This run uses the IHP SG13G2 PDK with a modified .lib file. The gates' delay, capacitance and power values were changed, so the results differ from those of the original IHP SG13G2. The other PDK files (.lef, .gds, wire RC) are unchanged.

**src/rtl/uart_pkg.sv**
```systemverilog
// Shared UART definitions: FSM state encoding, default divider settings and a
// parity helper, common to the receiver and the transmitter.
package uart_pkg;

    localparam int UART_CLK_DIVIDER   = 10417;
    localparam int UART_NBITS_DIVIDER = 14;

    typedef enum logic [2:0] {
        ST_IDLE   = 3'd0,
        ST_START  = 3'd1,
        ST_DATA   = 3'd2,
        ST_PARITY = 3'd3,
        ST_STOP   = 3'd4
    } uart_state_e;

    // Parity bit that accompanies 'data' (odd = 1'b0 gives even parity).
    function automatic logic parity_bit(input logic [7:0] data, input logic odd);
        return (^data) ^ odd;
    endfunction

endpackage

```
**src/rtl/uart_rx_sync_2ff.sv**
```systemverilog
// Two-flop synchroniser for a single asynchronous input, with a parameterised
// reset value so idle-high and idle-low lines can both use it.
module sync_2ff #(
    parameter logic RESET_VAL = 1'b1
) (
    input  logic i_clk,
    input  logic i_rst,
    input  logic i_d,
    output logic o_q
);

    logic meta_d;
    logic meta_q;
    logic sync_d;
    logic sync_q;

    // Next-state of the two capture stages.
    always_comb begin
        meta_d = i_d;
        sync_d = meta_q;
    end

    // Capture stages, forced to the idle level on reset.
    always_ff @(posedge i_clk or posedge i_rst) begin
        if (i_rst) begin
            meta_q <= RESET_VAL;
            sync_q <= RESET_VAL;
        end else begin
            meta_q <= meta_d;
            sync_q <= sync_d;
        end
    end

    assign o_q = sync_q;

endmodule

```
**src/rtl/uart_rx.sv**
```systemverilog
// UART receiver, 8N1 LSB first; define UART_RX_PARITY_EN for 8E1/8O1 with an
// o_parityErr strobe. CLK_DIVIDER must be >= 4 and fit in NBITS_DIVIDER bits.
module uart_rx
    import uart_pkg::*;
#(
    parameter int CLK_DIVIDER   = UART_CLK_DIVIDER,
    parameter int NBITS_DIVIDER = UART_NBITS_DIVIDER
`ifdef UART_RX_PARITY_EN
    ,
    parameter bit PARITY_ODD    = 1'b0
`endif
) (
    input  logic       i_clk,
    input  logic       i_rst,
    input  logic       i_serialRX,
    output logic [7:0] o_data,
    output logic       o_valid,
    output logic       o_busy,
    output logic       o_frameErr
`ifdef UART_RX_PARITY_EN
    ,
    output logic       o_parityErr
`endif
);

    localparam logic [NBITS_DIVIDER-1:0] CNT_ZERO     = NBITS_DIVIDER'(0);
    localparam logic [NBITS_DIVIDER-1:0] CNT_ONE      = NBITS_DIVIDER'(1);
    localparam logic [NBITS_DIVIDER-1:0] CNT_BIT_MAX  = NBITS_DIVIDER'(CLK_DIVIDER - 1);
    localparam logic [NBITS_DIVIDER-1:0] CNT_HALF_MAX = NBITS_DIVIDER'(CLK_DIVIDER / 2 - 1);

    logic                     rx_s;
    logic                     half_done_s;
    logic                     bit_done_s;

    uart_state_e              state_d;
    uart_state_e              state_q;
    logic [NBITS_DIVIDER-1:0] cnt_d;
    logic [NBITS_DIVIDER-1:0] cnt_q;
    logic [2:0]               idx_d;
    logic [2:0]               idx_q;
    logic [7:0]               shift_d;
    logic [7:0]               shift_q;
    logic [7:0]               data_d;
    logic [7:0]               data_q;
    logic                     valid_d;
    logic                     valid_q;
    logic                     busy_d;
    logic                     busy_q;
    logic                     ferr_d;
    logic                     ferr_q;
`ifdef UART_RX_PARITY_EN
    logic                     par_d;
    logic                     par_q;
    logic                     perr_d;
    logic                     perr_q;
`endif

    sync_2ff #(
        .RESET_VAL (1'b1)
    ) u_sync_rx (
        .i_clk (i_clk),
        .i_rst (i_rst),
        .i_d   (i_serialRX),
        .o_q   (rx_s)
    );

    assign half_done_s = (cnt_q == CNT_HALF_MAX);
    assign bit_done_s  = (cnt_q == CNT_BIT_MAX);

    // Frame FSM: bit timing, sampling, and registered strobe generation.
    always_comb begin
        state_d = state_q;
        cnt_d   = cnt_q;
        idx_d   = idx_q;
        shift_d = shift_q;
        data_d  = data_q;
        valid_d = 1'b0;
        ferr_d  = 1'b0;
        busy_d  = busy_q;
`ifdef UART_RX_PARITY_EN
        par_d   = par_q;
        perr_d  = 1'b0;
`endif

        case (state_q)
            ST_IDLE: begin
                cnt_d = CNT_ZERO;
                if (rx_s == 1'b0) begin
                    state_d = ST_START;
                    busy_d  = 1'b1;
                end else begin
                    state_d = ST_IDLE;
                end
            end

            // Half a bit period lands the later samples mid-bit.
            ST_START: begin
                if (half_done_s) begin
                    cnt_d = CNT_ZERO;
                    if (rx_s == 1'b0) begin
                        state_d = ST_DATA;
                    end else begin
                        state_d = ST_IDLE;
                        busy_d  = 1'b0;
                    end
                end else begin
                    cnt_d = cnt_q + CNT_ONE;
                end
            end

            ST_DATA: begin
                if (bit_done_s) begin
                    cnt_d          = CNT_ZERO;
                    shift_d[idx_q] = rx_s;
                    if (idx_q == 3'd7) begin
                        idx_d   = 3'd0;
`ifdef UART_RX_PARITY_EN
                        state_d = ST_PARITY;
`else
                        state_d = ST_STOP;
`endif
                    end else begin
                        idx_d = idx_q + 3'd1;
                    end
                end else begin
                    cnt_d = cnt_q + CNT_ONE;
                end
            end

`ifdef UART_RX_PARITY_EN
            ST_PARITY: begin
                if (bit_done_s) begin
                    cnt_d   = CNT_ZERO;
                    par_d   = rx_s;
                    state_d = ST_STOP;
                end else begin
                    cnt_d = cnt_q + CNT_ONE;
                end
            end
`endif

            // Leaving at mid stop bit leaves half a bit to spot the next start.
            ST_STOP: begin
                if (bit_done_s) begin
                    cnt_d   = CNT_ZERO;
                    busy_d  = 1'b0;
                    state_d = ST_IDLE;
                    if (rx_s == 1'b1) begin
                        valid_d = 1'b1;
                        data_d  = shift_q;
`ifdef UART_RX_PARITY_EN
                        perr_d  = (par_q != parity_bit(shift_q, PARITY_ODD));
`endif
                    end else begin
                        ferr_d = 1'b1;
                    end
                end else begin
                    cnt_d = cnt_q + CNT_ONE;
                end
            end

            default: begin
                state_d = ST_IDLE;
                cnt_d   = CNT_ZERO;
                idx_d   = 3'd0;
                busy_d  = 1'b0;
            end
        endcase
    end

    // State and output registers.
    always_ff @(posedge i_clk or posedge i_rst) begin
        if (i_rst) begin
            state_q <= ST_IDLE;
            cnt_q   <= CNT_ZERO;
            idx_q   <= 3'd0;
            shift_q <= 8'h00;
            data_q  <= 8'h00;
            valid_q <= 1'b0;
            busy_q  <= 1'b0;
            ferr_q  <= 1'b0;
`ifdef UART_RX_PARITY_EN
            par_q   <= 1'b0;
            perr_q  <= 1'b0;
`endif
        end else begin
            state_q <= state_d;
            cnt_q   <= cnt_d;
            idx_q   <= idx_d;
            shift_q <= shift_d;
            data_q  <= data_d;
            valid_q <= valid_d;
            busy_q  <= busy_d;
            ferr_q  <= ferr_d;
`ifdef UART_RX_PARITY_EN
            par_q   <= par_d;
            perr_q  <= perr_d;
`endif
        end
    end

    assign o_data     = data_q;
    assign o_valid    = valid_q;
    assign o_busy     = busy_q;
    assign o_frameErr = ferr_q;
`ifdef UART_RX_PARITY_EN
    assign o_parityErr = perr_q;
`endif

endmodule

```
**config.mk**
```make
export PLATFORM = ihp-sg13g2
export DESIGN_NAME = uart_rx
export DESIGN_NICKNAME = d
export VERILOG_FILES = /design/src/rtl/uart_pkg.sv /design/src/rtl/uart_rx_sync_2ff.sv /design/src/rtl/uart_rx.sv
export SDC_FILE = /design/constraint.sdc
export NUM_CORES = 1
export LEC_CHECK = 0
export BUFFER_PORTS_ARGS = -buffer_cell sg13g2_buf_2
export CAP_MARGIN = 25
export CELL_PAD_IN_SITES_DETAIL_PLACEMENT = 0
export CELL_PAD_IN_SITES_GLOBAL_PLACEMENT = 1
export CORE_MARGIN = 18
export CORE_UTILIZATION = 35
export DETAILED_ROUTE_END_ITERATION = 8
export LIB_FILES = /design/modified/sg13g2_stdcell_typ_1p20V_25C.lib
export PLACE_DENSITY_LB_ADDON = 0.1
export SLEW_MARGIN = 0
export SYNTH_ARGS = -nofsm -noshare
export SYNTH_HDL_FRONTEND = slang
export SYNTH_SLANG_ARGS = --single-unit
```
**constraint.sdc**
```tcl
create_clock -name i_clk -period 5.99 [get_ports i_clk]
set_clock_uncertainty 0.1 [all_clocks]
set_input_delay 0.599 -clock i_clk [delete_from_list [all_inputs] [get_ports i_clk]]
set_output_delay 0.599 -clock i_clk [all_outputs]
set_load 0.01 [all_outputs]
```
**ihp-sg13g2_excerpts/config.mk**
```make
# Excerpt of ihp-sg13g2/config.mk
# The design's config.mk overrides what is set with ?=.
export DONT_USE_CELLS += \
sg13g2_lgcp_1 \
sg13g2_sighold \
sg13g2_slgcp_1 \
sg13g2_dfrbp_2
export MIN_ROUTING_LAYER    ?= Metal2
export MAX_ROUTING_LAYER    ?= Metal5
```
**ihp-sg13g2_excerpts/tech.lef**
```lef
# Excerpt of ihp-sg13g2/lef/sg13g2_tech.lef
LAYER Metal2
  TYPE ROUTING ;
  DIRECTION VERTICAL ;
  PITCH 0.48 ;
  WIDTH 0.20 ;
END Metal2
LAYER Metal3
  TYPE ROUTING ;
  DIRECTION HORIZONTAL ;
  PITCH 0.42 ;
  WIDTH 0.20 ;
END Metal3
LAYER Metal4
  TYPE ROUTING ;
  DIRECTION VERTICAL ;
  PITCH 0.48 ;
  WIDTH 0.20 ;
END Metal4
LAYER Metal5
  TYPE ROUTING ;
  DIRECTION HORIZONTAL ;
  PITCH 0.42 ;
  WIDTH 0.20 ;
END Metal5
# Excerpt of ihp-sg13g2/lef/sg13g2_stdcell.lef
SITE CoreSite
  CLASS CORE ;
  SIZE 0.48 BY 3.78 ;
END CoreSite
```
**ihp-sg13g2_excerpts/setRC.tcl**
```tcl
# Excerpt of ihp-sg13g2/setRC.tcl
# kohm/um and pF/um, for estimates until the routed wires are extracted.
set_layer_rc -layer Metal2 -resistance 2.53519E-03 -capacitance 1.69121E-04
set_layer_rc -layer Metal3 -resistance 1.54329E-03 -capacitance 1.82832E-04
set_layer_rc -layer Metal4 -resistance 6.31424E-04 -capacitance 1.66454E-04
set_layer_rc -layer Metal5 -resistance 6.84051E-04 -capacitance 8.57431E-05
set_wire_rc -signal -resistance 2.07259E-03 -capacitance 1.73072E-04
set_wire_rc -clock -resistance 2.48603E-03 -capacitance 1.44812E-04
```
**ihp-sg13g2_excerpts/modified/cells.lib**
```liberty
/* modified .lib: these are not the original PDK's values */
/* Excerpt of the modified library that the flow read. It holds, for a selection of cell families,
   the type with the most instances after synthesis of run 1. Some cells of the worst setup path
   after synthesis of run 1 are included. Delay tables are given for some arcs of that path, cut to
   the rows and columns near its slews and loads. Where several tables fit an arc's edges, the
   slowest sets its delay; tables that set no delay on this path are left out. Further tables are
   examples, with their first few index points only. Everything else is left out. */
/* /design/modified/sg13g2_stdcell_typ_1p20V_25C.lib (modified) */
library (sg13g2_stdcell_typ_1p20V_25C) {
  delay_model : table_lookup;
  capacitive_load_unit (1,pf);
  leakage_power_unit : "1pW";
  time_unit : "1ns";
  voltage_unit : "1V";
  input_threshold_pct_fall : 50;
  input_threshold_pct_rise : 50;
  nom_voltage : 1.2;
  output_threshold_pct_fall : 50;
  output_threshold_pct_rise : 50;
  slew_lower_threshold_pct_fall : 20;
  slew_lower_threshold_pct_rise : 20;
  slew_upper_threshold_pct_fall : 80;
  slew_upper_threshold_pct_rise : 80;
  power_lut_template (POWER_7x7ds1) {
    variable_1 : input_transition_time;
    variable_2 : total_output_net_capacitance;
  }
  lu_table_template (TIMING_DELAY_7x7ds1) {
    variable_1 : input_net_transition;
    variable_2 : total_output_net_capacitance;
  }
  power_lut_template (passive_POWER_7x1ds1) {
    variable_1 : input_transition_time;
  }
  cell (sg13g2_a21oi_1) {
    area : 9.072;
    cell_leakage_power : 132.793;
    pin (Y) {
      direction : "output";
      function : "!((A1*A2)+B1)";
      timing () {
        related_pin : "A1";
        timing_sense : negative_unate;
        timing_type : combinational;
        cell_rise (TIMING_DELAY_7x7ds1) {
          index_1 ("0.0186, 0.0966");
          index_2 ("0.001, 0.0234");
          values ( \
            "0.0928822, 0.353832", \
            "0.143843, 0.418101" \
          );
        }
      }
    }
    pin (A1) {
      direction : "input";
      capacitance : 0.00286322;
    }
    pin (A2) {
      direction : "input";
      capacitance : 0.00289702;
    }
    pin (B1) {
      direction : "input";
      capacitance : 0.00273438;
    }
  }
  cell (sg13g2_and2_1) {
    area : 9.072;
    cell_leakage_power : 222.928;
    pin (X) {
      direction : "output";
      function : "(A*B)";
      timing () {
        related_pin : "A";
        timing_sense : positive_unate;
        timing_type : combinational;
        cell_rise (TIMING_DELAY_7x7ds1) {
          index_1 ("0.0186, 0.0966");
          index_2 ("0.001, 0.0234, 0.039");
          values ( \
            "0.132595, 0.270164, 0.35757", \
            "0.196974, 0.33649, 0.423744" \
          );
        }
      }
    }
    pin (A) {
      direction : "input";
      capacitance : 0.00269511;
    }
    pin (B) {
      direction : "input";
      capacitance : 0.00268829;
    }
  }
  cell (sg13g2_buf_2) {
    area : 9.072;
    cell_leakage_power : 139.79;
    pin (X) {
      direction : "output";
      function : "A";
      timing () {
        related_pin : "A";
        timing_sense : positive_unate;
        timing_type : combinational;
        cell_rise (TIMING_DELAY_7x7ds1) {
          index_1 ("0.0186, 0.0966");
          index_2 ("0.001, 0.0468");
          values ( \
            "0.0869059, 0.195613", \
            "0.144938, 0.255321" \
          );
        }
      }
    }
    pin (A) {
      direction : "input";
      capacitance : 0.00238353;
    }
  }
  cell (sg13g2_dfrbpq_1) {
    area : 48.9888;
    cell_leakage_power : 699.407;
    pin (Q) {
      direction : "output";
      function : "IQ";
      timing () {
        related_pin : "CLK";
        timing_sense : non_unate;
        timing_type : rising_edge;
        cell_rise (TIMING_DELAY_7x7ds1) {
          index_1 ("0.0186, 0.0966");
          index_2 ("0.001, 0.0234, 0.039");
          values ( \
            "0.256352, 0.363352, 0.43439", \
            "0.317968, 0.425911, 0.49714" \
          );
        }
      }
    }
    pin (CLK) {
      direction : "input";
      capacitance : 0.00290816;
      internal_power () {
        rise_power (passive_POWER_7x1ds1) {
          index_1 ("0.0186, 0.0966, 0.174");
          values ( \
            "0.0201052, 0.0194021, 0.0194502" \
          );
        }
      }
    }
    pin (D) {
      direction : "input";
      capacitance : 0.0014906;
    }
    pin (RESET_B) {
      direction : "input";
      capacitance : 0.00534099;
    }
    ff (IQ,IQN) {
      clear : "RESET_B'";
      clocked_on : "CLK";
      next_state : "D";
    }
  }
  cell (sg13g2_inv_1) {
    area : 5.4432;
    cell_leakage_power : 74.9738;
    pin (Y) {
      direction : "output";
      function : "!(A)";
      timing () {
        related_pin : "A";
        timing_sense : negative_unate;
        timing_type : combinational;
        cell_rise (TIMING_DELAY_7x7ds1) {
          index_1 ("0.0186, 0.0966, 0.174");
          index_2 ("0.001, 0.0234, 0.039");
          values ( \
            "0.0255002, 0.105272, 0.15889", \
            "0.0493934, 0.15795, 0.213704", \
            "0.0613295, 0.199677, 0.261934" \
          );
        }
      }
    }
    pin (A) {
      direction : "input";
      capacitance : 0.00275275;
    }
  }
  cell (sg13g2_mux2_1) {
    area : 18.144;
    cell_leakage_power : 371.972;
    pin (X) {
      direction : "output";
      function : "(!S*A0)+(S*A1)";
      timing () {
        related_pin : "A0";
        timing_sense : positive_unate;
        timing_type : combinational;
        cell_rise (TIMING_DELAY_7x7ds1) {
          index_1 ("0.0186, 0.0966");
          index_2 ("0.001, 0.0234, 0.039");
          values ( \
            "0.138417, 0.262146, 0.339918", \
            "0.200638, 0.32495, 0.402891" \
          );
        }
      }
      internal_power () {
        related_pin : "S";
        rise_power (POWER_7x7ds1) {
          index_1 ("0.0186, 0.0966, 0.174");
          index_2 ("0.001, 0.0234, 0.039");
          values ( \
            "0.00989368, 0.0103085, 0.0103385", \
            "0.00979412, 0.0101879, 0.0102516", \
            "0.00976011, 0.0100768, 0.0101439" \
          );
        }
      }
    }
    pin (A0) {
      direction : "input";
      capacitance : 0.00261372;
    }
    pin (A1) {
      direction : "input";
      capacitance : 0.00271153;
    }
    pin (S) {
      direction : "input";
      capacitance : 0.00474729;
    }
  }
  cell (sg13g2_nand4_1) {
    area : 10.8864;
    cell_leakage_power : 76.0046;
    pin (Y) {
      direction : "output";
      function : "!(A*B*C*D)";
      timing () {
        related_pin : "B";
        timing_sense : negative_unate;
        timing_type : combinational;
        cell_fall (TIMING_DELAY_7x7ds1) {
          index_1 ("0.0186, 0.0966, 0.174");
          index_2 ("0.001, 0.0234");
          values ( \
            "0.136036, 0.475968", \
            "0.18547, 0.53714", \
            "0.220674, 0.595146" \
          );
        }
      }
    }
    pin (A) {
      direction : "input";
      capacitance : 0.00238295;
    }
    pin (B) {
      direction : "input";
      capacitance : 0.00249858;
    }
    pin (C) {
      direction : "input";
      capacitance : 0.00251413;
    }
    pin (D) {
      direction : "input";
      capacitance : 0.00248945;
    }
  }
  cell (sg13g2_nor2_1) {
    area : 7.2576;
    cell_leakage_power : 95.362;
    pin (Y) {
      direction : "output";
      function : "!(A+B)";
      timing () {
        related_pin : "B";
        timing_sense : negative_unate;
        timing_type : combinational;
        cell_rise (TIMING_DELAY_7x7ds1) {
          index_1 ("0.0966, 0.174");
          index_2 ("0.001, 0.0234");
          values ( \
            "0.0822288, 0.286495", \
            "0.0996506, 0.333393" \
          );
        }
      }
      internal_power () {
        related_pin : "B";
        rise_power (POWER_7x7ds1) {
          index_1 ("0.0186, 0.0966, 0.174");
          index_2 ("0.001, 0.0234");
          values ( \
            "0.00345672, 0.00410326", \
            "0.00332763, 0.00371129", \
            "0.00356609, 0.00367706" \
          );
        }
      }
    }
    pin (A) {
      direction : "input";
      capacitance : 0.00340556;
    }
    pin (B) {
      direction : "input";
      capacitance : 0.00326935;
    }
  }
  cell (sg13g2_o21ai_1) {
    area : 9.072;
    cell_leakage_power : 98.7792;
    pin (Y) {
      direction : "output";
      function : "!((A1+A2)*B1)";
      timing () {
        related_pin : "A1";
        timing_sense : negative_unate;
        timing_type : combinational;
        cell_rise (TIMING_DELAY_7x7ds1) {
          index_1 ("0.0186, 0.0966");
          index_2 ("0.001, 0.0234, 0.039");
          values ( \
            "0.0721888, 0.241517, 0.357463", \
            "0.102976, 0.276515, 0.392766" \
          );
        }
      }
    }
    pin (A1) {
      direction : "input";
      capacitance : 0.00320297;
    }
    pin (A2) {
      direction : "input";
      capacitance : 0.00317357;
    }
    pin (B1) {
      direction : "input";
      capacitance : 0.00304915;
    }
  }
  cell (sg13g2_or2_1) {
    area : 9.072;
    cell_leakage_power : 94.2139;
    pin (X) {
      direction : "output";
      function : "(A+B)";
      timing () {
        related_pin : "A";
        timing_sense : positive_unate;
        timing_type : combinational;
        cell_rise (TIMING_DELAY_7x7ds1) {
          index_1 ("0.0186, 0.0966");
          index_2 ("0.001, 0.0234");
          values ( \
            "0.0913141, 0.198192", \
            "0.151519, 0.259245" \
          );
        }
      }
    }
    pin (A) {
      direction : "input";
      capacitance : 0.0029625;
    }
    pin (B) {
      direction : "input";
      capacitance : 0.00275654;
    }
  }
  cell (sg13g2_xnor2_1) {
    area : 14.5152;
    cell_leakage_power : 171.395;
    pin (Y) {
      direction : "output";
      function : "!(A^B)";
    }
    pin (A) {
      direction : "input";
      capacitance : 0.00573423;
    }
    pin (B) {
      direction : "input";
      capacitance : 0.00519008;
    }
  }
  cell (sg13g2_xor2_1) {
    area : 14.5152;
    pin (X) {
      direction : "output";
      function : "(A^B)";
      timing () {
        related_pin : "B";
        timing_sense : positive_unate;
        timing_type : combinational;
        when : "!A";
        cell_fall (TIMING_DELAY_7x7ds1) {
          index_1 ("0.174, 0.3294");
          index_2 ("0.001, 0.0234");
          values ( \
            "0.224167, 0.331561", \
            "0.274793, 0.387428" \
          );
        }
      }
    }
    pin (A) {
      direction : "input";
      capacitance : 0.00586018;
    }
    pin (B) {
      direction : "input";
      capacitance : 0.00523832;
    }
  }
}
```
The following results are with the modified .lib, not the original.
# Word-level counts from Yosys, hierarchy flattened
# Index checks and enable logic that the tools add are counted.
# W data, S select, Z words.
# classes
add_sub_neg	2
order_cmp	2
n_eq_ne	12
n_mux	27
bitwise	2
n_reduce_logical	9
# ops
cell	count
$mux W14	2
$pmux W14 S2	1
$mux W3	6
$add A14 B1 Y14 const B	1
$eq A14 B13 Y1 const B	1
$eq A14 B14 Y1 const B	1
$mux W1	12
$pmux W3 S4	1
$ne A2 B2 Y1 const B	5
$bwmux W8	1
$eq A3 B3 Y1 const B	2
$pmux W3 S2	1
$reduce_and A5 Y1	1
$lt A3 B4 Y1 const B	1
$pmux W1 S4	1
$reduce_and A2 Y1	2
$reduce_and A4 Y1	1
$add A3 B1 Y3 const B	1
$demux W1 S3	1
$eq A3 B1 Y1 const B	1
$eq A3 B2 Y1 const B	1
$ge A3 B1 Y1 const B	1
$logic_not A3 Y1	1
$reduce_and A3 Y1	1
6 further kinds	7
# totals
ff_bits	41
wordCells	64

# Depth between registers and ports, before layout
# Gate-level depths: netlist of run 1.
# depth
depth_word	5
mapped_depth	6
mapped_depth_nobuf	5

# Modules after synthesis
# A second synthesis of run 1 with hierarchy kept.
# unflattened
cells_unflattened	198
area_unflattened_um2	3663.3
# by_module_without_submodules
mod	instances	cells_per_inst	area_each_um2	seq_area_each_um2
uart_rx	1	193	3543.5	1910.6
sync_2ff	1	5	119.8	98.0

# Worst setup path before layout of run 1
# Ideal clock, no wire load.
# synth_timing
path_kind	register -> register
start	register cnt_q[0]
end	register cnt_q[13]
setup_ps	219
arrival_time_ps	1937
required_time_ps	5671
path_slack_ps	3735
path_stages_with_launch	6
n_path_buf	0
path_cell_list	dfrbpq_1 nand4_1 nor4_2 nand4_1 xor2_1 nor2_1
# synth_via
elab_chain_len	3
# synth_lines
item	line_no	rtl
start, declared	uart_rx.sv:38	logic [NBITS_DIVIDER-1:0] cnt_q;
start signal, assigned	uart_rx.sv:188	cnt_q <= cnt_d;
$add A14 B1 Y14, or another cell as far along	uart_rx.sv:107, uart_rx.sv:126, uart_rx.sv:158	
$mux W14 (on tied branches)	uart_rx.sv:98, uart_rx.sv:112, uart_rx.sv:144	
$pmux W14 S2 *	uart_rx.sv:85	case (state_q)
net cnt_d[13]	uart_rx.sv:37	logic [NBITS_DIVIDER-1:0] cnt_d;
# The timed path passes the listed nets; every way through them passes the cells marked *.
# A chain may end at the register's enable or synchronous reset.

# Worst setup path in the final report of run 1
# layout_timing
start	register cnt_q[7]
end	register data_q[1] (netlist: o_data[1])
# layout_via
elab_chain_len	2
# layout_lines
item	line_no	rtl
$eq A14 B14 Y1	uart_rx.sv:68	assign bit_done_s = (cnt_q == CNT_BIT_MAX);
$reduce_and A3 Y1 (no source line)	n/a	
end signal, assigned	uart_rx.sv:191	data_q <= data_d;
end, declared	uart_rx.sv:44	logic [7:0] data_q;
# No other way between the ends.

# The excerpt's cells in the synthesized netlist of run 1
# synth_cell_usage
lib_cell	count	total_area_um2
dfrbpq_1	41	2008.5
nor2_1	26	188.7
mux2_1	16	290.3
inv_1	14	76.2
nand4_1	11	119.8
o21ai_1	8	72.6
xnor2_1	7	101.6
xor2_1	7	101.6
a21oi_1	5	45.4
and2_1	4	36.3
buf_2	3	27.2
or2_1	2	18.1
types not in the excerpt (13)	46	471.7
all cells	190	3558.0

# Worst setup path after synthesis of run 1, arc by arc
# Ideal clock, no wire load.
# synth_launch
path_kind	register -> register
launch_clock_arrival_ns	0.0000
# synth_path_arcs
lib_cell	arc	edge_in_out	input_transition_ns	load_cap_pF	arc_delay_ns
dfrbpq_1	CLK to Q	rise to rise	0.0000	0.0227	0.3451
nand4_1	B to Y	rise to fall	0.1648	0.0181	0.4998
nor4_2	C to Y	fall to rise	0.4538	0.0154	0.3829
nand4_1	C to Y	rise to fall	0.3317	0.0052	0.3604
xor2_1	B to X	fall to fall	0.2344	0.0032	0.2545
nor2_1	B to Y	fall to rise	0.1278	0.0015	0.0939
# synth_capture
arrival_time_ns	1.9366
required_time_ns	5.6714
path_slack_ns	3.7348

The following results are with the modified .lib, not the original.
==> impl_metrics.env, run 1 <==
export IMPL_worstMarginPinSlew_ps=550
export IMPL_synth_distinct_cells=25
export IMPL_multi_input_comb_area_um2=1420
export IMPL_n_antenna_cell=0
export IMPL_synth_warnings=1
export IMPL_ys_seq_elements=41
export IMPL_grt_start_max_net_pins=9
export IMPL_numPortBuffers=13
export IMPL_period_share_pct=45.8
export IMPL_syn_to_final_growth_pct=9.13
export IMPL_cts_buffers=9
export IMPL_dieHeight_um=137
export IMPL_cts_tree="done"
export IMPL_worstSetupEndpointType="register"
export IMPL_min_path_type="register to register"
export IMPL_seq_area_um2=2010
export IMPL_fmax_mhz=365
export IMPL_synthTopCellsByArea="dfrbpq_1 56%, mux2_1 8.2%, nor2_1 5.3%, nand4_1 3.4%, xnor2_1 2.9%"
export IMPL_ir_drop_mv=1.16
export IMPL_syn_area_per_cell_um2=18.7
export IMPL_die_area_um2=18700
export IMPL_routedWlPerCell_um=25.2
export IMPL_cts_clk_slew_worst_paths_ps=70
export IMPL_clk_latency_ps=380
export IMPL_vias=1418
export IMPL_synthFlopType="dfrbpq_1"
export IMPL_p_leak_nw=477
export IMPL_ctsResizeCount=0
export IMPL_finalHoldViolations=0
export IMPL_drive_gt1_share_pct=12.9
export IMPL_synth_area_um2=3560
export IMPL_final_max_slew_viol_count=0
export IMPL_worstPathMaxFanout=8
export IMPL_post_dp_hpwl_um=4130
export IMPL_cts_sink_count=41
export IMPL_nFillCells=625
export IMPL_antenna_found_initial=0
export IMPL_totalWireLength_um=5680
export IMPL_fin_nets=223
export IMPL_ios=14
export IMPL_grt_pass1_wl_um=9330
export IMPL_cts_hold_buf=0
export IMPL_relSlewSlack_pct=78.1
export IMPL_power_mw=0.996
export IMPL_drc=0
export IMPL_cts_root_buf="buf_4"
export IMPL_syn_instance_count=190
export IMPL_clockBufferDepth=2
export IMPL_grt_pass1_vias=1531
export IMPL_fp_row_count=26
export IMPL_rsz0062_at_grt="false"
export IMPL_arrival_ps=2820
export IMPL_max_cap_violations=0
export IMPL_synth_fp_nets=193
export IMPL_worstPathRequired_ps=6070
export IMPL_power_density_nw_per_um2=257
export IMPL_gr_total_overflow=0
export IMPL_ys_seq_area_share_pct=56.5
export IMPL_htreeDepth=3
export IMPL_vias_per_cell=6.30
export IMPL_fp_dieW_um=137
export IMPL_track_usage_pct=4.56
export IMPL_gp_congestion=0.457
export IMPL_firstDrtPassIters=4
export IMPL_drv_fanout=0
export IMPL_synth_most_common_cell="dfrbpq_1"
export IMPL_ant_nets=0
export IMPL_synth_largest_area_cell="dfrbpq_1"
export IMPL_start_util_pct=36.1
export IMPL_cts_post_setup_buffers_inserted=0
export IMPL_run_status="finished, final reports clean"
export IMPL_setup_viol=0
export IMPL_yosysTopAreaCellShare_pct=56.5
export IMPL_finalCriticalPeriod_ps=2740
export IMPL_yosys_top_cells_count="41 x dfrbpq_1, 26 x nor2_1, 16 x mux2_1"
export IMPL_tns_ps=0
export IMPL_core_area_um2=9860
export IMPL_drt_iter0_drc=61
export IMPL_n_tap_cell=0
export IMPL_worstSetupPathType="register to register"
export IMPL_cp_start_kind="register"
kinds of logic (layout without fill, tap and decap cells):
| kind of cell | after synthesis | in the layout | share of synthesized area [%] |
|---|---|---|---|
| buffers and inverters | 20 | 55 | 3.52 |
| AOI/OAI and AO/OA | 17 | 17 | 4.69 |
| muxes | 16 | 16 | 8.16 |
| xor gates and xnor gates | 14 | 14 | 5.71 |
| and+or+nand+nor | 82 | 82 | 21.5 |
| DFF | 41 | 41 | 56.5 |
per-stage QoR:
step | setup WS (ps) | hold slack (ps) | utilization [%] | instances | instance area [um^2]
6_report | 3250 | 246 | 39.4 | 225 | 3880
5_1_grt | 3000 | 222 | 39.4 | 225 | 3880
4_1_cts | 3190 | 250 | 39.4 | 225 | 3880
3_5_place_dp | 3250 | 217 | 37.7 | 209 | 3710
3_3_place_gp | 3290 | 210 | 37.7 | 209 | 3710
2_1_floorplan | 3730 | 207 | - | 190 | 3560
power by group:
group / total [mW] / internal (mW) / switching (mW)
sequential: 0.725 / 0.712 / 0.0130
combinational: 0.101 / 0.0436 / 0.0576
clock: 0.170 / 0.104 / 0.0652
layout by cell type (no fill, tap or decap), drive strengths merged:
master / instances
dfrbpq: 41
buf: 34
nor2: 26
inv: 21
mux2: 16
nand4: 11
nand2: 11
nand3: 10
o21ai: 8
xnor2: 7
xor2: 7
nor4: 7
nand2b: 6
a21oi: 5
and2: 4
a21o: 3
nor3: 3
or2: 2
nor2b: 2
a22oi: 1
worst paths after layout:
| check | startpoint | to | slack, ps | depth (start not counted) |
|---|---|---|---|---|
| setup / recovery | cnt_q[7] | o_data[1] | 3250 | 6 |
| hold / removal | u_sync_rx.meta_q | u_sync_rx.o_q | 250 | 0 |
| setup reg to reg | cnt_q[7] | o_data[1] | 3250 | 6 |
| hold reg to reg | u_sync_rx.meta_q | u_sync_rx.o_q | 250 | 0 |
| max in group asynchronous | i_rst | state_q[2] | 3780 | 5 |
| min in group asynchronous | i_rst | o_frameErr | 620 | 2 |
area by class of cell:
| class | instances | share of cell area (%) |
|---|---|---|
| Inverter | 14 | 1.96 |
| Clock inverter | 7 | 0.981 |
| Clock buffer | 9 | 3.36 |
| Timing Repair Buffer | 25 | 5.28 |
| Sequential cell | 41 | 51.7 |
| Multi-Input combinational cell | 129 | 36.7 |
flip-flops by register name (all words and copies together) (netlist names):
| register | flops |
|---|---|
| u_sync_rx.meta_q | 1 |
| shift_q | 8 |
| u_sync_rx.o_q | 1 |
| o_valid | 1 |
| idx_q | 3 |
| o_busy | 1 |
| state_q | 3 |
| o_data | 8 |
| o_frameErr | 1 |
| cnt_q | 14 |
per-layer routing:
layer	wire (um)	vias up	global-route usage, %
Metal1	-	746	-
Metal2	2780	653	10.7
Metal3	2790	19	7.78
Metal4	113	0	0.148
Metal5	0	-	0
worst max-delay path, stage by stage, from the launching register on:
cell and delay, ps:
dfrbpq_1 430, nand2_1 230, nor4_2 330, nand2_2 420
nor3_2 230, buf_1 390, mux2_1 410
Power figures use the tool's default switching activity.
==> inputs of run 2 (changes only) <==
- ABC_AREA: unset -> 1
- clock period: 5.99 -> 2.3 ns (I/O delays scaled with it)
The following results are with the modified .lib, not the original.
==> run 2 against run 1 <==
The run now ends with negative setup slack unresolved. Hold slack lost 3.3 ps. Maximum frequency grew 18%. Power grew to 2.8 times the previous value. Global-route usage grew 0.59 points. Sequential share of layout area shrank 5.0 points. Largest cell class unchanged. Highest routed layer unchanged.
==> impl_metrics.env, run 2 <==
export IMPL_setup_viol=2
export IMPL_ff2ff_setup_slack_ps=-20
export IMPL_ys_seq_elements=41
export IMPL_routedWlPerCell_um=21.8
export IMPL_cp_start_kind="register"
export IMPL_drive_gt1_share_pct=23.9
export IMPL_synth_xor_area_share_pct=0
export IMPL_reg2reg_from="cnt_q[0]"
export IMPL_crit_start="cnt_q[0]"
export IMPL_power_density_nw_per_um2=637
export IMPL_r2r_end="cnt_q[11]"
export IMPL_vias_per_cell=5.45
export IMPL_fin_area_um2=4310
export IMPL_synth_warnings=1
export IMPL_fp_dieW_um=135
export IMPL_worstPathMaxFanout=3
export IMPL_synth_comb_area_leader="simple AND/OR/NAND/NOR gates"
export IMPL_firstDrtPassIters=4
export IMPL_yosys_area_share_simple_pct=24.7
export IMPL_core_area_um2=9720
export IMPL_power_mw=2.74
export IMPL_synth_mux_area_share_pct=4.20
export IMPL_dieHeight_um=135
export IMPL_worstPathRequired_ps=2360
export IMPL_arrival_ps=2370
export IMPL_fmax_mhz=432
export IMPL_top_register="cnt_q"
export IMPL_clockBufferDepth=2
export IMPL_syn_instance_count=214
export IMPL_rsz0062_at_grt="true"
export IMPL_max_cap_violations=0
export IMPL_fin_nets=291
export IMPL_antenna_found_initial=0
export IMPL_largest_reg_flops=14
export IMPL_fp_row_count=26
export IMPL_final_max_slew_viol_count=0
export IMPL_min_from="u_sync_rx.meta_q"
export IMPL_syn_area_per_cell_um2=16.2
export IMPL_totalWireLength_um=6380
export IMPL_numPortBuffers=13
export IMPL_hold_ws_ps=242
export IMPL_cts_clk_slew_worst_paths_ps=80
export IMPL_track_usage_pct=5.15
export IMPL_min_path_type="register to register"
export IMPL_die_area_um2=18300
export IMPL_violations="negative setup slack"
export IMPL_synthTopCellsByArea="dfrbpq_1 58%, inv_1 7.1%, nor2_1 5.7%, nand2_1 5.0%, mux2_1 4.2%"
export IMPL_synth_compound_area_share_pct=5.77
export IMPL_setup_ws_ps=-15.2
export IMPL_period_share_pct=101
export IMPL_hold_depth=0
export IMPL_htreeDepth=3
export IMPL_n_antenna_cell=0
export IMPL_dpl_cell_area_um2=3870
export IMPL_vias=1597
export IMPL_nFillCells=607
export IMPL_synth_area_um2=3460
export IMPL_cts_root_buf="buf_4"
export IMPL_synth_fp_nets=217
export IMPL_clk_latency_ps=380
export IMPL_worstSetupPathType="register to register"
export IMPL_finalHoldViolations=0
export IMPL_hold_path_end="u_sync_rx.o_q"
export IMPL_yosysTopAreaCellShare_pct=58.1
export IMPL_finalCriticalPeriod_ps=2320
export IMPL_synth_most_common_cell="inv_1"
export IMPL_start_util_pct=35.6
export IMPL_dp_slack_ps=-144
export IMPL_yosys_top_cells_count="45 x inv_1, 41 x dfrbpq_1, 27 x nor2_1"
export IMPL_worstMarginPinSlew_ps=345
export IMPL_grt_pass1_wl_um=10200
export IMPL_ios=14
export IMPL_ir_drop_mv=5.38
export IMPL_cts_sink_count=41
export IMPL_grt_pass1_vias=1710
export IMPL_ant_nets=0
export IMPL_final_cell_mix="45 x inv_1, 40 x buf_1, 39 x dfrbpq_1, 21 x buf_2"
export IMPL_p_leak_nw=431
export IMPL_relSlewSlack_pct=86.3
export IMPL_synthFlopType="dfrbpq_1"
export IMPL_worstSetupEndpointType="register"
export IMPL_final_common_cell="inv_1"
export IMPL_gr_total_overflow=0
export IMPL_drt_iter0_drc=85
export IMPL_cts_tree="done"
export IMPL_synth_largest_area_cell="dfrbpq_1"
export IMPL_drv_fanout=0
export IMPL_drc=0
export IMPL_n_tap_cell=0
export IMPL_syn_to_final_growth_pct=24.6
export IMPL_cts_buffers=9
export IMPL_grt_start_max_net_pins=9
export IMPL_final_core_util_pct=44.3
export IMPL_rr_worst_depth=9
export IMPL_gp_congestion=0.446
export IMPL_run_status="complete, but fails checks"
export IMPL_post_dp_hpwl_um=4690
export IMPL_synth_distinct_cells=20
export IMPL_ys_seq_area_share_pct=58.1
run 2: changes by cell type in the layout (fill, tap and decap cells not counted), moves of 8 or more:
cell     delta
nand2_1     +8
buf_2       +8
buf_1      +28
mux2_1      -8
inv_1      +24
nor2_2     +10
nor2_1      -8
run 2: where the power goes:
group          switching [mW]  internal (mW)  total, mW
clock network           0.176          0.271      0.447
logic                   0.202          0.200      0.401
registers              0.0252           1.87       1.89
run 2: cell type report:
class | count | area, um^2 | share of cell area [%]
Sequential cell | 41 | 2010 | 46.7
Multi-Input combinational cell | 127 | 1320 | 30.7
Timing Repair Buffer | 64 | 544 | 12.6
Inverter | 45 | 261 | 6.07
Clock buffer | 9 | 131 | 3.03
Clock inverter | 7 | 38.1 | 0.885
run 2: worst max-delay path by stage:
stage / to / slack (ps) / cells past startpoint
2_1_floorplan: cnt_q[13] / -60 / 9
6_report: cnt_q[11] / -20 / 9
3_5_place_dp: state_q[1] / -140 / 11
5_1_grt: state_q[1] / -210 / 12
3_3_place_gp: state_q[1] / -130 / 11
4_1_cts: cnt_q[12] / -7 / 9
run 2: metal layers:
layer   vias to the layer above  part of all wire, %  routed length (um)  GRT usage (%)
Metal1                      882                    -                   -              -
Metal2                      703                   52                3340           12.4
Metal3                       12                   46                2970           8.62
Metal4                        0                  1.2                  78              0
Metal5                        -                    0                   0              0
run 2: critical path: stages (launching register included):
cell	delay (ps)
dfrbpq_2	350
nand2_2	140
nor3_2	160
nand3_1	280
nor3_2	170
nand3_1	310
buf_2	260
nor2_2	120
nor2_1	80
nor3_1	120
run 2: through the flow:
step | setup TNS (ps) | instances
after floorplan | -74.3 | 214
after global placement | -291 | 265
after detailed placement | -313 | 265
after CTS | -6.69 | 289
after global routing | -2400 | 293
final | -25.4 | 293
run 2: cells by family after synthesis:
kind of cell,after synthesis
mux,8
buf+inv,46
simple gates,98
compound gates,21
flops,41
run 2: what timing repair did:
item | CTS | global route
hold buffers | 1 | 0
resized for setup | 10 | 31
endpoints found under the setup margin | 15 | 32
endpoints found under the hold margin | 1 | 0
pin swaps | 0 | 13
setup buffers | 7 | 5
==> inputs of run 3 (changes only) <==
- CORE_UTILIZATION: 35 -> 44
- CTS_BUF_LIST: unset -> sg13g2_buf_4 sg13g2_buf_8
- SETUP_SLACK_MARGIN: unset -> 0.2
The following results are with the modified .lib, not the original.
==> run 3 against run 2 <==
The run still ends with negative setup slack unresolved. Wire length down 0.58%. Die area down 15%. Non-clock buffer count up 23. Final area up 6.0%. Global-route usage up 0.50 points. Power up 2.4%. Hold slack better by 3.9 ps. Combinational power up 19%. Sequential cell count unchanged. Critical path type unchanged. Critical endpoint is now cnt_q[12]. Largest cell class unchanged. Highest routed layer unchanged.
==> impl_metrics.env, run 3 (synthesis gave the netlist of run 2 again) <==
export IMPL_n_tap_cell=0
export IMPL_nFillCells=440
export IMPL_ir_drop_mv=5.21
export IMPL_clk_latency_ps=370
export IMPL_drive_gt1_share_pct=30.7
export IMPL_largest_reg_flops=14
export IMPL_hold_depth=0
export IMPL_vias_per_cell=5.35
export IMPL_cts_sink_count=41
export IMPL_setup_viol=6
export IMPL_syn_to_final_growth_pct=32.1
export IMPL_antenna_found_initial=0
export IMPL_setup_ws_ps=-113
export IMPL_gr_total_overflow=0
export IMPL_firstDrtPassIters=4
export IMPL_final_max_slew_viol_count=0
export IMPL_dpl_cell_area_um2=3850
export IMPL_fp_row_count=23
export IMPL_drt_iter0_drc=102
export IMPL_die_area_um2=15500
export IMPL_grt_pass1_wl_um=9950
export IMPL_grt_pass1_vias=1725
export IMPL_hold_ws_ps=246
export IMPL_cts_clk_slew_worst_paths_ps=80
export IMPL_hold_path_end="u_sync_rx.o_q"
export IMPL_n_antenna_cell=0
export IMPL_worstMarginPinSlew_ps=346
export IMPL_fmax_mhz=414
export IMPL_run_status="complete, but fails checks"
export IMPL_period_share_pct=105
export IMPL_track_usage_pct=5.66
export IMPL_violations="negative setup slack"
export IMPL_rsz0062_at_grt="true"
export IMPL_power_density_nw_per_um2=615
export IMPL_reg2reg_from="cnt_q[0]"
export IMPL_totalWireLength_um=6340
export IMPL_max_cap_violations=0
export IMPL_p_leak_nw=253
export IMPL_fp_dieW_um=125
export IMPL_cts_tree="done"
export IMPL_cp_slowest_cell="dfrbpq_2"
export IMPL_r2r_end="cnt_q[12]"
export IMPL_fin_area_um2=4570
export IMPL_vias=1692
export IMPL_worstPathMaxFanout=3
export IMPL_start_util_pct=45.0
export IMPL_ff2ff_setup_slack_ps=-110
export IMPL_max_stage_delay_ps=340
export IMPL_ant_nets=0
export IMPL_finalCriticalPeriod_ps=2410
export IMPL_min_from="u_sync_rx.meta_q"
export IMPL_numPortBuffers=13
export IMPL_core_area_um2=7680
export IMPL_cp_start_kind="register"
export IMPL_rr_worst_depth=11
export IMPL_final_common_cell="buf_1"
export IMPL_cts_root_buf="buf_4"
export IMPL_finalHoldViolations=0
export IMPL_fin_nets=314
export IMPL_clockBufferDepth=2
export IMPL_power_mw=2.81
export IMPL_grt_start_max_net_pins=9
export IMPL_worstSetupEndpointType="register"
export IMPL_min_path_type="register to register"
export IMPL_htreeDepth=3
export IMPL_cts_buffers=9
export IMPL_final_cell_mix="56 x buf_1, 41 x inv_1, 36 x dfrbpq_1, 28 x buf_2, 18 x nor2_1"
export IMPL_drc=0
export IMPL_relSlewSlack_pct=86.2
export IMPL_post_dp_hpwl_um=4460
export IMPL_worstPathRequired_ps=2380
export IMPL_arrival_ps=2490
export IMPL_drv_fanout=0
export IMPL_path_cells="nand2_2 > nor3_2 > nand3_1 > buf_2 > nor3_2 > nand3_1 > buf_2 > nor3_2 > buf_2 > o21ai_1 > nor2b_1"
export IMPL_dieHeight_um=125
export IMPL_gp_congestion=0.454
export IMPL_worstSetupPathType="register to register"
export IMPL_ios=14
export IMPL_top_register="cnt_q"
export IMPL_routedWlPerCell_um=20.1
[run 3: cell types whose count changed in the layout (fill, tap and decap cells not counted), sizes merged]
| cell | change |
|---|---|
| buf | +23 |
[run 3: worst max-delay path: cells and delay by family (launching register included)]
kind	cells	cell delay (ps)
AO/OA/AOI/OAI	1	70
buffers and inverters	3	610
flip-flops	1	340
AND/OR/NAND/NOR	7	1130
[run 3: stage by stage]
stage               utilization [%]  TNS [ps]  setup WS [ps]  std cells
finish                         59.5      -383           -113        316
detailed placement             50.2      -268           -111        262
global route                   59.5     -3670           -275        316
global placement               50.2      -194           -113        262
CTS                            56.8         0           89.1        301
floorplan                         -     -74.3          -58.2        214
[run 3: where the power goes]
group | total, mW | internal [mW] | switching [mW]
combinational | 0.476 | 0.248 | 0.228
sequential | 1.89 | 1.87 | 0.0240
clock | 0.438 | 0.271 | 0.167
[run 3: what timing repair did]
action                                  4_1_cts  5_1_grt
endpoints found under the setup margin       32       37
pin swaps                                    18       20
setup buffers                                22       15
hold buffers                                  1        0
gates resized for setup                      41       23
endpoints found under the hold margin         1        0
[run 3: cell type report]
class	count	area, um^2	area share [%]
multi-input cells	127	1390	30.5
clock inverters	7	38.1	0.834
inverters	45	265	5.80
repair buffers	87	724	15.9
flip-flops and latches	41	2020	44.2
clock buffers	9	131	2.86
[run 3: metal layers]
layer | routed length (um) | vias to the layer above | part of all wire (%) | global-route usage (%)
Metal1 | - | 922 | - | -
Metal2 | 3480 | 745 | 55 | 14.1
Metal3 | 2740 | 25 | 43 | 9.12
Metal4 | 117 | 0 | 1.8 | 0
Metal5 | 0 | - | 0 | 0
[run 3: worst max path at each step]
| stage | from | to | slack, ps | cells past startpoint |
|---|---|---|---|---|
| floorplan | cnt_q[0] | cnt_q[13] | -60 | 9 |
| global placement | cnt_q[0] | state_q[1] | -110 | 11 |
| detailed placement | cnt_q[0] | state_q[1] | -110 | 11 |
| CTS | cnt_q[1] | state_q[1] | 90 | 12 |
| global route | cnt_q[0] | cnt_q[12] | -270 | 11 |
| finish | cnt_q[0] | cnt_q[12] | -110 | 11 |
